==> src/rtl/cdb_arbiter_if.sv <==
// Functional-unit result ports and common-data-bus broadcast of the CDB arbiter.
// The master side is the FU/consumer; the slave side is the arbiter.
`ifndef ROB_TAG_LEN
`define ROB_TAG_LEN 6
`endif

interface cdb_arbiter_if #(
    parameter int unsigned NUM_FU = 4,
    parameter int unsigned XLEN   = 32,
    parameter int unsigned TAG_W  = `ROB_TAG_LEN
);
    logic [NUM_FU-1:0]            fu_valid;
    logic [NUM_FU-1:0][TAG_W-1:0] fu_tag;
    logic [NUM_FU-1:0][XLEN-1:0]  fu_value;
    logic [NUM_FU-1:0]            fu_ready;
    logic                         cdb_valid;
    logic [TAG_W-1:0]             cdb_tag;
    logic [XLEN-1:0]              cdb_value;
    logic [1:0]                   cdb_fu;

    modport master (
        output fu_valid, fu_tag, fu_value,
        input  fu_ready, cdb_valid, cdb_tag, cdb_value, cdb_fu
    );

    modport slave (
        input  fu_valid, fu_tag, fu_value,
        output fu_ready, cdb_valid, cdb_tag, cdb_value, cdb_fu
    );
endinterface

==> src/rtl/cdb_arbiter.sv <==
// Round-robin common-data-bus arbiter: one holding buffer per functional unit,
// one registered broadcast per cycle, squashed by flush.
`ifndef ROB_TAG_LEN
`define ROB_TAG_LEN 6
`endif

module cdb_arbiter #(
    parameter int unsigned NUM_FU = 4,
    parameter int unsigned XLEN   = 32,
    parameter int unsigned TAG_W  = `ROB_TAG_LEN
) (
    input  logic         clk,
    input  logic         reset,
    input  logic         flush,
    cdb_arbiter_if.slave bus
);
    localparam int unsigned IDX_W = 2;

    logic [NUM_FU-1:0]            buf_valid_q, buf_valid_d;
    logic [NUM_FU-1:0][TAG_W-1:0] buf_tag_q, buf_tag_d;
    logic [NUM_FU-1:0][XLEN-1:0]  buf_value_q, buf_value_d;
    logic [IDX_W-1:0]             rr_ptr_q, rr_ptr_d;
    logic                         cdb_valid_q, cdb_valid_d;
    logic [TAG_W-1:0]             cdb_tag_q, cdb_tag_d;
    logic [XLEN-1:0]              cdb_value_q, cdb_value_d;
    logic [IDX_W-1:0]             cdb_fu_q, cdb_fu_d;

    logic [NUM_FU-1:0] grant;
    logic              grant_valid;
    logic [IDX_W-1:0]  grant_idx;
    logic [NUM_FU-1:0] ready;
    logic [NUM_FU-1:0] accept;
    logic [IDX_W-1:0]  cand;

    // Search buffers (never raw fu_valid) starting at rr_ptr; flush blocks any grant.
    always_comb begin
        grant       = '0;
        grant_valid = 1'b0;
        grant_idx   = '0;
        cand        = '0;
        for (int unsigned off = 0; off < NUM_FU; off++) begin
            cand = IDX_W'((32'(rr_ptr_q) + off) % NUM_FU);
            if (!flush && !grant_valid && buf_valid_q[cand]) begin
                grant_valid  = 1'b1;
                grant_idx    = cand;
                grant[cand]  = 1'b1;
            end
        end
    end

    always_comb begin
        for (int unsigned i = 0; i < NUM_FU; i++) begin
            ready[i] = ~reset & ~flush & (~buf_valid_q[i] | grant[i]);
        end
        accept = bus.fu_valid & ready;
    end

    always_comb begin
        buf_valid_d = buf_valid_q & ~grant;
        buf_tag_d   = buf_tag_q;
        buf_value_d = buf_value_q;
        rr_ptr_d    = rr_ptr_q;
        cdb_valid_d = grant_valid;
        cdb_tag_d   = cdb_tag_q;
        cdb_value_d = cdb_value_q;
        cdb_fu_d    = cdb_fu_q;

        // A refill on a granted FU lands after the clear, so the buffer stays full.
        for (int unsigned i = 0; i < NUM_FU; i++) begin
            if (accept[i]) begin
                buf_valid_d[i] = 1'b1;
                buf_tag_d[i]   = bus.fu_tag[i];
                buf_value_d[i] = bus.fu_value[i];
            end
        end

        if (grant_valid) begin
            cdb_tag_d   = buf_tag_q[grant_idx];
            cdb_value_d = buf_value_q[grant_idx];
            cdb_fu_d    = grant_idx;
            rr_ptr_d    = (grant_idx == IDX_W'(NUM_FU - 1)) ? '0 : grant_idx + 1'b1;
        end

        if (flush) begin
            buf_valid_d = '0;
            rr_ptr_d    = '0;
            cdb_valid_d = 1'b0;
        end
    end

    always_ff @(posedge clk) begin
        if (reset) begin
            buf_valid_q <= '0;
            buf_tag_q   <= '0;
            buf_value_q <= '0;
            rr_ptr_q    <= '0;
            cdb_valid_q <= 1'b0;
            cdb_tag_q   <= '0;
            cdb_value_q <= '0;
            cdb_fu_q    <= '0;
        end else begin
            buf_valid_q <= buf_valid_d;
            buf_tag_q   <= buf_tag_d;
            buf_value_q <= buf_value_d;
            rr_ptr_q    <= rr_ptr_d;
            cdb_valid_q <= cdb_valid_d;
            cdb_tag_q   <= cdb_tag_d;
            cdb_value_q <= cdb_value_d;
            cdb_fu_q    <= cdb_fu_d;
        end
    end

    assign bus.fu_ready  = ready;
    assign bus.cdb_valid = cdb_valid_q;
    assign bus.cdb_tag   = cdb_tag_q;
    assign bus.cdb_value = cdb_value_q;
    assign bus.cdb_fu    = cdb_fu_q;
endmodule
==> src/flat_wrapper.sv <==
// flat-port wrapper written by rule: the top's interface ports become plain ports
module cdb_arbiter_flat 
#(
    parameter int unsigned NUM_FU = 4,
    parameter int unsigned XLEN   = 32,
    parameter int unsigned TAG_W  = `ROB_TAG_LEN
)
  (clk, reset, flush, bus_fu_valid, bus_fu_tag, bus_fu_value, bus_fu_ready, bus_cdb_valid, bus_cdb_tag, bus_cdb_value, bus_cdb_fu);
  cdb_arbiter_if #(.NUM_FU(NUM_FU), .XLEN(XLEN), .TAG_W(TAG_W)) bus_i ();
  input  logic clk;
  input  logic reset;
  input  logic flush;
  input wire logic [$bits(bus_i.fu_valid)-1:0] bus_fu_valid;
  input wire logic [$bits(bus_i.fu_tag)-1:0] bus_fu_tag;
  input wire logic [$bits(bus_i.fu_value)-1:0] bus_fu_value;
  output wire logic [$bits(bus_i.fu_ready)-1:0] bus_fu_ready;
  output wire logic [$bits(bus_i.cdb_valid)-1:0] bus_cdb_valid;
  output wire logic [$bits(bus_i.cdb_tag)-1:0] bus_cdb_tag;
  output wire logic [$bits(bus_i.cdb_value)-1:0] bus_cdb_value;
  output wire logic [$bits(bus_i.cdb_fu)-1:0] bus_cdb_fu;
  assign bus_i.fu_valid = bus_fu_valid;
  assign bus_i.fu_tag = bus_fu_tag;
  assign bus_i.fu_value = bus_fu_value;
  assign bus_fu_ready = bus_i.fu_ready;
  assign bus_cdb_valid = bus_i.cdb_valid;
  assign bus_cdb_tag = bus_i.cdb_tag;
  assign bus_cdb_value = bus_i.cdb_value;
  assign bus_cdb_fu = bus_i.cdb_fu;
  cdb_arbiter #(.NUM_FU(NUM_FU), .XLEN(XLEN), .TAG_W(TAG_W)) u_core (.clk(clk), .reset(reset), .flush(flush), .bus(bus_i));
endmodule
==> config.mk <==
export PLATFORM = ihp-sg13g2
export DESIGN_NAME = cdb_arbiter_flat
export DESIGN_NICKNAME = d
export VERILOG_FILES = /design/src/rtl/cdb_arbiter_if.sv /design/src/rtl/cdb_arbiter.sv /design/src/flat_wrapper.sv
export SDC_FILE = /design/constraint.sdc
export NUM_CORES = 1
export LEC_CHECK = 0
export ABC_CLOCK_PERIOD_IN_PS = 5000
export BUFFER_PORTS_ARGS = -buffer_cell sg13g2_buf_2
export CAP_MARGIN = 25
export CORE_ASPECT_RATIO = 0.9
export CORE_MARGIN = 25
export CORE_UTILIZATION = 61
export CTS_CLUSTER_SIZE = 5
export DETAILED_ROUTE_END_ITERATION = 8
export PLACE_DENSITY = 0.95
export SLEW_MARGIN = 30
export SYNTH_ARGS = -nofsm -noshare
export SYNTH_HDL_FRONTEND = slang
export SYNTH_SLANG_ARGS = --single-unit
export TNS_END_PERCENT = 30
==> constraint.sdc <==
create_clock -name clk -period 5 [get_ports clk]
set_input_delay 1.25 -clock clk [delete_from_list [all_inputs] [get_ports clk]]
set_output_delay 1.25 -clock clk [all_outputs]
set_load 0.01 [all_outputs]
==> flow_summary_export.csv, run 1 <==
group,metric,value,unit
run_status,status,"finished, violations left",
run_status,violations,"max-fanout violations",
yosys,synth_area,18300,sq um
yosys,synth_ff_type,"dfrbpq_1",
floorplan,die_w,233,um
route,wirelength_metal2,21.9,mm
global_route,antenna_found_initial,0,
clock_network,h-tree-depth,5,
yosys,ys_warn_count,1,
floorplan,ioPinCount,204,
power,p_seq_frac,0.560,
timing,period_share,0.806,
floorplan,die_y,214,um
floorplan,initial_core_util,0.620,
setup_path,cp_cell_sequence,"buf_2, buf_1, nor2_2, a22oi_1, and2_1, and2_1, a21oi_1, o21ai_1, and2_1, buf_2",
route,vias_per_cell,5.62,
clock_network,cts_tree,"done",
timing,setup_slack,0.969,ns
cells_and_area,areaGrowthSynthToFinish,25.1,%
yosys,avgSynthCellArea,21.3,sq um
route,vias,7494,
timing,clock_skew,0.0108,ns
clock_network,cts_resized,0,
clock_network,cts_buffers,49,
global_route,grt_overflow,0,
place,pre_cts_slack,1.00,ns
yosys,synth_top_area_cell,"dfrbpq_1",
floorplan,num_rows,43,
place,gp_congestion,0.558,
route,dr_wl_metal4,1.39,mm
clock_network,cts-root-buf,"buf_8",
floorplan,core,29600,sq um
hold_path,hold_class,"reg2reg",
floorplan,tap_cells,0,
clock_network,post-cts-setup-buffers,0,
hold_path,min_path_cells,2,
timing,tightest_slew,0.784,ns
setup_path,cp-start-kind,"primary input",
timing,tns,0,ns
global_route,grt_usage,0.106,
setup_path,cp_slowest_cell,"a21oi_1",
setup_path,path_class,"in2out",
hold_path,min_to,"u_core.bus.cdb_tag[2]$_SDFFE_PP0P_",
cells_and_area,num-nets-final,1488,
power,peakVddDrop,0.00210,V
route,first_iter_violations,418,
cells_and_area,drive_gt1_frac,0.196,
place,hpwl,31.1,mm
route,ant_nets,0,
timing,drv_fanout,1,
yosys,synthTopCellsByArea,"dfrbpq_1, mux2_1, mux4_1",
yosys,synth_common_cells,"dfrbpq_1, mux2_1, nor2b_1",
yosys,netlist_instances,861,
timing,hold_viol,0,
clock_network,cts.reportedPaths.clkPinSlew,0.03,ns
global_route,grt_max_degree,17,
timing,fin_crit,4.03,ns
clock_network,clk_path_buf_depth,3,
setup_path,regToRegEndpoint,"u_core.bus.cdb_value[13]$_SDFFE_PP0P_",
yosys,yosys.area.top_type_share,0.532,
clock_network,holdBufCountCts,0,
timing,rsz0062_at_grt,"false",
setup_path,max_stage_delay,0.45,ns
setup_path,r2r-start,"u_core.rr_ptr_q[0]$_SDFFE_PP0P_",
route,routed_wl,40.2,mm
power,p_int,3.40,mW
yosys,ys_types,30,
cells_and_area,num_antenna_cells,0,
yosys,ys_ff_latch,199,
setup_path,cp_max_fo,8,
timing,fmax,0.248,GHz
clock_network,clk_latency,0.38,ns
power,p_leak,587,nW
timing,setup_viol,0,
global_route,first_global_vias,7835,
yosys,yosysMostFrequentCell,"dfrbpq_1",
route,drtPass1Iterations,5,
route,wl_per_cell,30.1,um
global_route,grt_pass1_wl,59.4,mm
place,port-buffer-count,203,
floorplan,dieArea,49900,sq um
setup_path,cp_common_cell,"and2_1",
setup_path,worstPathArrival,2.78,ns
power,clockPowerShare,0.354,
power,p_comb_frac,0.086,
flow_run,max_cap_viol_count,0,
route,wl_metal3,16.9,mm
timing,maxSlewViolCount,0,
clock_network,clock_sinks,199,
setup_path,ff2ff_path_depth,11,
power,netSwitchingFraction,0.163,
setup_path,ff2ff_setup_slack,2.06,ns
hold_path,hp-start,"u_core.bus.cdb_tag[2]$_SDFFE_PP0P_",
timing,max-slew-margin-rel,0.687,
power,power.density,177,nW/um^2
route,drcViolationCount,0,
setup_path,crit_required,3.75,ns
setup_path,cp-end-kind,"output pin",
power,switching_power,0.661,mW
yosys,synth_seq_area_share,0.532,
-- placed cells by master, fill, tap and decap left out, drive strengths merged --
cell type / Yosys / routed
dfrbpq: 199 / 199
nand2: 6 / 6
and2: 6 / 6
nor3: 36 / 36
or2: 3 / 3
and4: 2 / 2
mux4: 38 / 38
a21o: 28 / 28
mux2: 156 / 156
nor2: 50 / 50
a221oi: 1 / 1
inv: 88 / 95
nand2b: 4 / 4
a21oi: 12 / 12
nand3b: 16 / 16
nor2b: 117 / 117
o21ai: 23 / 23
and3: 1 / 1
or3: 2 / 2
a22oi: 4 / 4
buf: 66 / 334
tiehi: 1 / 199
nor4: 2 / 2
-- critical path, delay by kind of cell --
family | cells | cell delay [ns]
AO/OA/AOI/OAI | 3 | 0.80
buffers and inverters | 3 | 0.29
AND/OR/NAND/NOR | 4 | 0.44
-- sequential cells by signal, indices dropped and copies added, names as in the netlist --
| register | flops |
|---|---|
| u_core.bus.cdb_tag | 6 |
| u_core.bus.cdb_fu | 2 |
| u_core.buf_valid_q | 4 |
| u_core.buf_value_q | 128 |
| u_core.rr_ptr_q | 2 |
| u_core.bus.cdb_value | 32 |
| u_core.buf_tag_q | 24 |
| u_core.bus.cdb_valid | 1 |
-- metal layers --
metal / share of wire / up-vias / global-route usage
Metal4: 0.034 / 0 / 0.00115
Metal3: 0.42 / 226 / 0.161
Metal2: 0.55 / 3413 / 0.275
Metal1: - / 3855 / -
Metal5: 0 / - / 0
-- power by group through the flow --
stage / registers, mW / logic (mW) / clock network [mW]
floorplan: 2.28 / 0.255 / 0
global placement: 2.29 / 0.329 / 0
detailed placement: 2.29 / 0.338 / 0
CTS: 2.27 / 0.342 / 1.44
global route: 2.28 / 0.372 / 1.51
finish: 2.27 / 0.348 / 1.44
-- worst max path at each step --
stage                     startpoint         endpoint  slack [ns]
final                          flush  bus_fu_ready[2]        0.97
after global routing           flush  bus_fu_ready[2]        0.88
after CTS                      flush  bus_fu_ready[2]         1.0
after global placement         flush  bus_fu_ready[2]        1.09
after detailed placement       flush  bus_fu_ready[2]        1.00
after floorplan                flush  bus_fu_ready[2]        1.53
-- kinds of logic after synthesis --
kind of cell	count (synthesis)	synth area share
AOI/OAI and AO/OA	68	0.0405
and+or+nand+nor	245	0.123
other	1	0.000396
muxes	194	0.234
buffers and inverters	154	0.0704
DFF	199	0.532
-- area by class of cell --
cell class | instances | area (sq um)
Inverter | 88 | 479
Clock inverter | 7 | 38.1
Fill cell | 1119 | 6640
Multi-Input combinational cell | 507 | 7270
Timing Repair Buffer | 285 | 2440
Tie cell | 199 | 1440
Clock buffer | 49 | 1500
Sequential cell | 199 | 9750
-- per-stage QoR --
stage               power (mW)  cells   util  cell area, sq um  hold slack (ns)
floorplan                 2.54   1059      -             19800            0.300
global route              4.16   1334  0.775             22900            0.314
finish                    4.06   1334  0.775             22900            0.296
CTS                       4.06   1334  0.775             22900            0.296
global placement          2.62   1278  0.723             21400            0.285
detailed placement        2.63   1278  0.723             21400            0.287
Note: power is estimated with default switching activity, not from simulation.
==> inputs of run 2 (changes only) <==
ABC_CLOCK_PERIOD_IN_PS = 3900   (was 5000)
CORE_UTILIZATION = 56   (was 61)
PLACE_DENSITY = 0.89   (was 0.95)
clock period = 3.9 ns   (was 5 ns; I/O delays follow)
==> run 2 against run 1 <==
Net effect: the flow still finishes with violations (max-fanout violations); clock skew is 0.0032 ns lower; critical path depth down 1; routed wire length increased by 2.1%; critical endpoint is now bus_fu_ready[3]; largest cell class unchanged.
==> flow_summary_export.csv, run 2 (synthesized netlist as in run 1, its figures left out) <==
group,metric,value,unit
run_status,status,"finished, violations left",
run_status,violations,"max-fanout violations",
global_route,grt_usage,0.102,
cells_and_area,final_common_cell,"buf_2",
timing,drv_fanout,1,
setup_path,crit_required,2.92,ns
place,placedCellCount,1281,
timing,whs,0.303,ns
timing,fmax,0.314,GHz
power,peakVddDrop,0.00350,V
floorplan,die_y,222,um
route,first_iter_violations,400,
power,p_comb_frac,0.086,
route,vias_per_cell,5.49,
route,vias,7339,
global_route,grt_max_degree,17,
global_route,grt_pass1_wl,60.8,mm
clock_network,cts-root-buf,"buf_8",
cells_and_area,multi_input_area,7270,sq um
setup_path,worstPathArrival,2.21,ns
power,p_leak,742,nW
floorplan,num_rows,45,
cells_and_area,num_antenna_cells,0,
global_route,antenna_found_initial,0,
clock_network,holdBufCountCts,0,
place,port-buffer-count,203,
place,hpwl,32.4,mm
route,drcViolationCount,0,
clock_network,h-tree-depth,5,
power,power,5.22,mW
power,netSwitchingFraction,0.164,
hold_path,hold_class,"reg2reg",
timing,tns,0,ns
clock_network,cts_resized,0,
clock_network,cts_tree,"done",
cells_and_area,areaGrowthSynthToFinish,25.3,%
floorplan,ioPinCount,204,
timing,maxSlewViolCount,0,
clock_network,cts.reportedPaths.clkPinSlew,0.03,ns
setup_path,cp-start-kind,"primary input",
flow_run,max_cap_viol_count,0,
timing,period_share,0.818,
route,routed_wl,41.1,mm
setup_path,cp-end-kind,"output pin",
cells_and_area,finalNonFillerCells,1337,
power,clockPowerShare,0.355,
power,switching_power,0.856,mW
clock_network,clk_latency,0.38,ns
clock_network,clk_path_buf_depth,3,
power,p_int,4.36,mW
setup_path,cp_max_fo,8,
route,ant_nets,0,
cells_and_area,regArea,9750,sq um
timing,hold_viol,0,
setup_path,cp_slowest_cell,"o21ai_1",
timing,max-slew-margin-rel,0.755,
floorplan,tap_cells,0,
clock_network,post-cts-setup-buffers,0,
floorplan,initial_core_util,0.567,
timing,tightest_slew,0.615,ns
cells_and_area,drive_gt1_frac,0.201,
cells_and_area,largest-register,"u_core.buf_value_q",
timing,clock_skew,0.00758,ns
route,drtPass1Iterations,5,
cells_and_area,num-nets-final,1491,
timing,rsz0062_at_grt,"false",
cells_and_area,mostFrequentLayoutCells,"buf_2, dfrbpq_1, tiehi",
clock_network,cts_buffers,49,
cells_and_area,utilization,0.710,
cells_and_area,largest_register_ffs,128,
cells_and_area,fillCellCount,1430,
setup_path,path_class,"in2out",
floorplan,dieArea,53300,sq um
global_route,grt_overflow,0,
setup_path,max_stage_delay,0.22,ns
timing,fin_crit,3.19,ns
setup_path,cp_cell_sequence,"buf_2, buf_1, nor2_2, a22oi_1, and4_1, o21ai_1, o21ai_1, and2_1, buf_2",
power,p_seq_frac,0.559,
place,gp_congestion,0.547,
route,wl_per_cell,30.7,um
timing,setup_viol,0,
global_route,first_global_vias,7974,
floorplan,core,32300,sq um
power,power.density,227,nW/um^2
clock_network,clock_sinks,199,
floorplan,die_w,241,um
-- run 2: cell count changes in the layout (fill, tap and decap cells not counted) --
cell	previous run	this run
buf_1	81	77
buf_2	204	211
-- run 2: path summary, 6_finish.rpt --
path                                         from                                   end  slack [ns]  depth (start not counted)
max                                         flush                       bus_fu_ready[3]        0.71                          9
min          u_core.bus.cdb_value[0]$_SDFFE_PP0P_  u_core.bus.cdb_value[0]$_SDFFE_PP0P_        0.30                          2
max reg2reg       u_core.rr_ptr_q[0]$_SDFFE_PP0P_   u_core.buf_value_q[89]$_SDFFE_PP0P_        1.19                         12
min reg2reg  u_core.bus.cdb_value[0]$_SDFFE_PP0P_  u_core.bus.cdb_value[0]$_SDFFE_PP0P_        0.30                          2
-- run 2: worst max-delay path: cells and delay by family --
family | cells | cell delay (ns)
buffers and inverters | 3 | 0.29
AO/OA/AOI/OAI | 3 | 0.55
AND/OR/NAND/NOR | 3 | 0.40
-- run 2: area by class of cell --
cell class / count / area share
flip-flops and latches: 199 / 0.425
multi-input cells: 507 / 0.317
repair buffers: 288 / 0.108
clock buffers: 49 / 0.0655
tie cells: 199 / 0.0629
inverters: 88 / 0.0209
clock inverters: 7 / 0.00166
-- run 2: power by group through the flow --
stage / combinational [mW] / sequential [mW] / clock, mW
2_1_floorplan: 0.327 / 2.93 / 0
3_3_place_gp: 0.430 / 2.94 / 0
3_5_place_dp: 0.438 / 2.94 / 0
4_1_cts: 0.443 / 2.92 / 1.86
5_1_grt: 0.482 / 2.92 / 1.95
6_report: 0.448 / 2.92 / 1.85
-- run 2: through the flow --
step	worst slack [ns]	instance area [sq um]
floorplan	0.981	19800
global placement	0.762	21400
detailed placement	0.679	21400
CTS	0.735	23000
global route	0.587	23000
finish	0.711	23000
-- run 2: routing by layer --
metal | up-vias | GRT usage | wire length (um)
Metal1 | 3856 | - | -
Metal4 | 0 | 0.00248 | 1170
Metal2 | 3318 | 0.263 | 22700
Metal5 | - | 0 | 0
Metal3 | 165 | 0.154 | 17100
==> inputs of run 3 (changes only) <==
ABC_AREA = 1   (was not set)
ABC_CLOCK_PERIOD_IN_PS = 2700   (was 3900)
CORE_UTILIZATION = 52   (was 56)
PLACE_DENSITY = 0.86   (was 0.89)
clock period = 2.7 ns   (was 3.9 ns; I/O delays follow)
==> run 3 against run 2 <==
Net effect: final area is 12% higher; global-route usage grew 0.33 points; non-clock buffer count up 93; register-to-register slack worse by 0.86 ns; cell count up 55%; critical endpoint is now bus_fu_ready[2]; sequential power is 55% higher; worst setup slack worse by 0.62 ns; synthesized area up 12%; critical path type is now reg2out; the run still ends with max-fanout violations unresolved.
==> flow_summary_export.csv, run 3 <==
group,metric,value,unit
run_status,status,"finished, violations left",
run_status,violations,"max-fanout violations",
yosys,yosys.area.top_type_share,0.477,
route,dr_wl_metal4,1.76,mm
cells_and_area,utilization,0.664,
floorplan,tap_cells,0,
yosys,synth_area,20500,sq um
cells_and_area,largest_register_ffs,128,
floorplan,num_rows,49,
timing,rsz0062_at_grt,"true",
cells_and_area,mostFrequentLayoutCells,"nor2_1, inv_1, nand2_1",
setup_path,crit_required,2.03,ns
floorplan,die_w,259,um
timing,maxSlewViolCount,0,
clock_network,clk_latency,0.38,ns
timing,tightest_slew,0.402,ns
timing,max-slew-margin-rel,0.840,
route,drcViolationCount,0,
clock_network,h-tree-depth,5,
route,routed_wl,50.2,mm
power,power,10.3,mW
place,hpwl,41.0,mm
setup_path,worstPathArrival,1.93,ns
setup_path,cp_max_fo,7,
route,wirelength_metal2,24.8,mm
yosys,yosysMostFrequentCell,"nor2_1",
yosys,avgSynthCellArea,13.1,sq um
cells_and_area,largest-register,"u_core.buf_value_q",
yosys,ys_types,23,
clock_network,clock_sinks,199,
place,gp_congestion,0.544,
route,drtPass1Iterations,5,
cells_and_area,areaGrowthSynthToFinish,25.3,%
timing,clock_skew,0.00833,ns
place,port-buffer-count,203,
floorplan,ioPinCount,204,
setup_path,cp_cell_sequence,"buf_4, xnor2_1, inv_2, o21ai_1, a21oi_2, nand3_1, nor2_1, nor2_2, nand2_2, a21oi_1, buf_2",
route,wl_metal3,23.6,mm
yosys,ys_ff_latch,199,
yosys,ys_warn_count,1,
yosys,synth_seq_area_share,0.477,
power,power.density,404,nW/um^2
yosys,synth_common_cells,"nor2_1, nand2_1, inv_1",
clock_network,cts_tree,"done",
clock_network,cts.reportedPaths.clkPinSlew,0.03,ns
setup_path,path_buf_inv,3,
clock_network,clk_path_buf_depth,3,
place,placed_area,24000,sq um
timing,hold_viol,0,
global_route,first_global_vias,11462,
setup_path,cp-start-kind,"register",
power,p_leak,946,nW
global_route,grt_usage,0.105,
global_route,grt_pass1_wl,75.7,mm
clock_network,cts-root-buf,"buf_8",
cells_and_area,fin_area,25600,sq um
floorplan,core,38600,sq um
cells_and_area,num_antenna_cells,0,
flow_run,max_cap_viol_count,0,
route,ant_nets,0,
clock_network,cts_buffers,49,
cells_and_area,num-nets-final,2228,
timing,tns,0,ns
route,vias_per_cell,5.44,
yosys,synth_top_area_cell,"dfrbpq_1",
cells_and_area,drive_gt1_frac,0.133,
timing,period_share,0.965,
yosys,synth_ff_type,"dfrbpq_1",
hold_path,hold_class,"reg2reg",
setup_path,crit_family,"simple AND/OR/NAND/NOR gates",
timing,fmax,0.384,GHz
global_route,antenna_found_initial,0,
timing,drv_fanout,1,
setup_path,cp-end-kind,"output pin",
setup_path,cp_slowest_cell,"dfrbpq_1",
setup_path,path_class,"reg2out",
yosys,synthTopCellsByArea,"dfrbpq_1, nor2_1, nand2_1",
timing,setup_viol,0,
route,wl_per_cell,24.2,um
floorplan,initial_core_util,0.530,
floorplan,die_y,238,um
floorplan,dieArea,61700,sq um
global_route,grt_overflow,0,
power,peakVddDrop,0.00657,V
setup_path,max_stage_delay,0.25,ns
yosys,netlist_instances,1563,
route,vias,11278,
timing,fin_crit,2.60,ns
global_route,grt_max_degree,17,
cells_and_area,final_common_cell,"nor2_1",
route,first_iter_violations,699,
-- run 3: cell count changes after synthesis, sizes merged, moves of 59 or more --
cell,before,now
nand4,0,153
inv,88,244
mux2,156,0
nand2,6,250
o21ai,23,82
nor2,50,282
-- run 3: what timing repair did --
action | in CTS | in global routing
resized for setup | 0 | 5
hold buffers | 0 | 0
setup buffers | 0 | 1
endpoints found under the setup margin | 0 | 3
-- run 3: routing by layer --
layer	track usage	part of all wire	up-vias
Metal1	-	-	5877
Metal3	0.179	0.47	373
Metal5	0	0	-
Metal4	0	0.035	0
Metal2	0.246	0.49	5028
-- run 3: layout make-up --
class	instances	area (sq um)
Fill cell	1960	13000
Sequential cell	199	9750
Multi-Input combinational cell	995	8400
Timing Repair Buffer	381	3150
Clock buffer	49	1500
Tie cell	199	1440
Inverter	244	1330
Clock inverter	7	38.1
-- run 3: cell families (layout without fill, tap and decap cells) --
family	Yosys count	after routing	share of synthesized area
simple gates	897	897	0.365
buf+inv	368	681	0.113
flops	199	199	0.477
compound gates	97	97	0.0436
other cells	1	199	0.000355
xor+xnor	1	1	0.000710
-- run 3: path summary, 6_finish.rpt --
kind,slack [ns],to,cells past startpoint,from
setup / recovery,0.1,bus_fu_ready[2],11,u_core.rr_ptr_q[0]$_SDFFE_PP0P_
setup reg to reg,0.33,u_core.bus.cdb_value[7]$_SDFFE_PP0P_,17,u_core.rr_ptr_q[1]$_SDFFE_PP0P_
hold reg to reg,0.30,u_core.buf_value_q[62]$_SDFFE_PP0P_,2,u_core.buf_value_q[62]$_SDFFE_PP0P_
hold / removal,0.30,u_core.buf_value_q[62]$_SDFFE_PP0P_,2,u_core.buf_value_q[62]$_SDFFE_PP0P_
-- run 3: metrics by stage --
step / setup slack (ns) / hold WS, ns / instances
3_3_place_gp: 0.263 / 0.293 / 2017
4_1_cts: 0.0266 / 0.301 / 2073
2_1_floorplan: 0.425 / 0.280 / 1761
3_5_place_dp: 0.109 / 0.294 / 2017
6_report: 0.0958 / 0.299 / 2074
5_1_grt: -0.0328 / 0.309 / 2074
-- run 3: worst register-to-register path, stage by stage (launching register included) --
cell	delay (ns)
dfrbpq_1	0.24
buf_1	0.18
inv_1	0.13
nand3_1	0.07
nand3_1	0.21
inv_1	0.09
nand2_2	0.09
nand2_1	0.05
nand2b_1	0.06
nand2_1	0.06
buf_1	0.15
buf_1	0.17
buf_1	0.16
buf_1	0.18
nor2_1	0.06
nor3_1	0.20
nor3_1	0.09
nor2_1	0.06
-- run 3: report_power, final --
group          internal, mW  switching, mW
clock network          1.77          0.902
logic                  1.04           2.09
registers              4.44          0.107
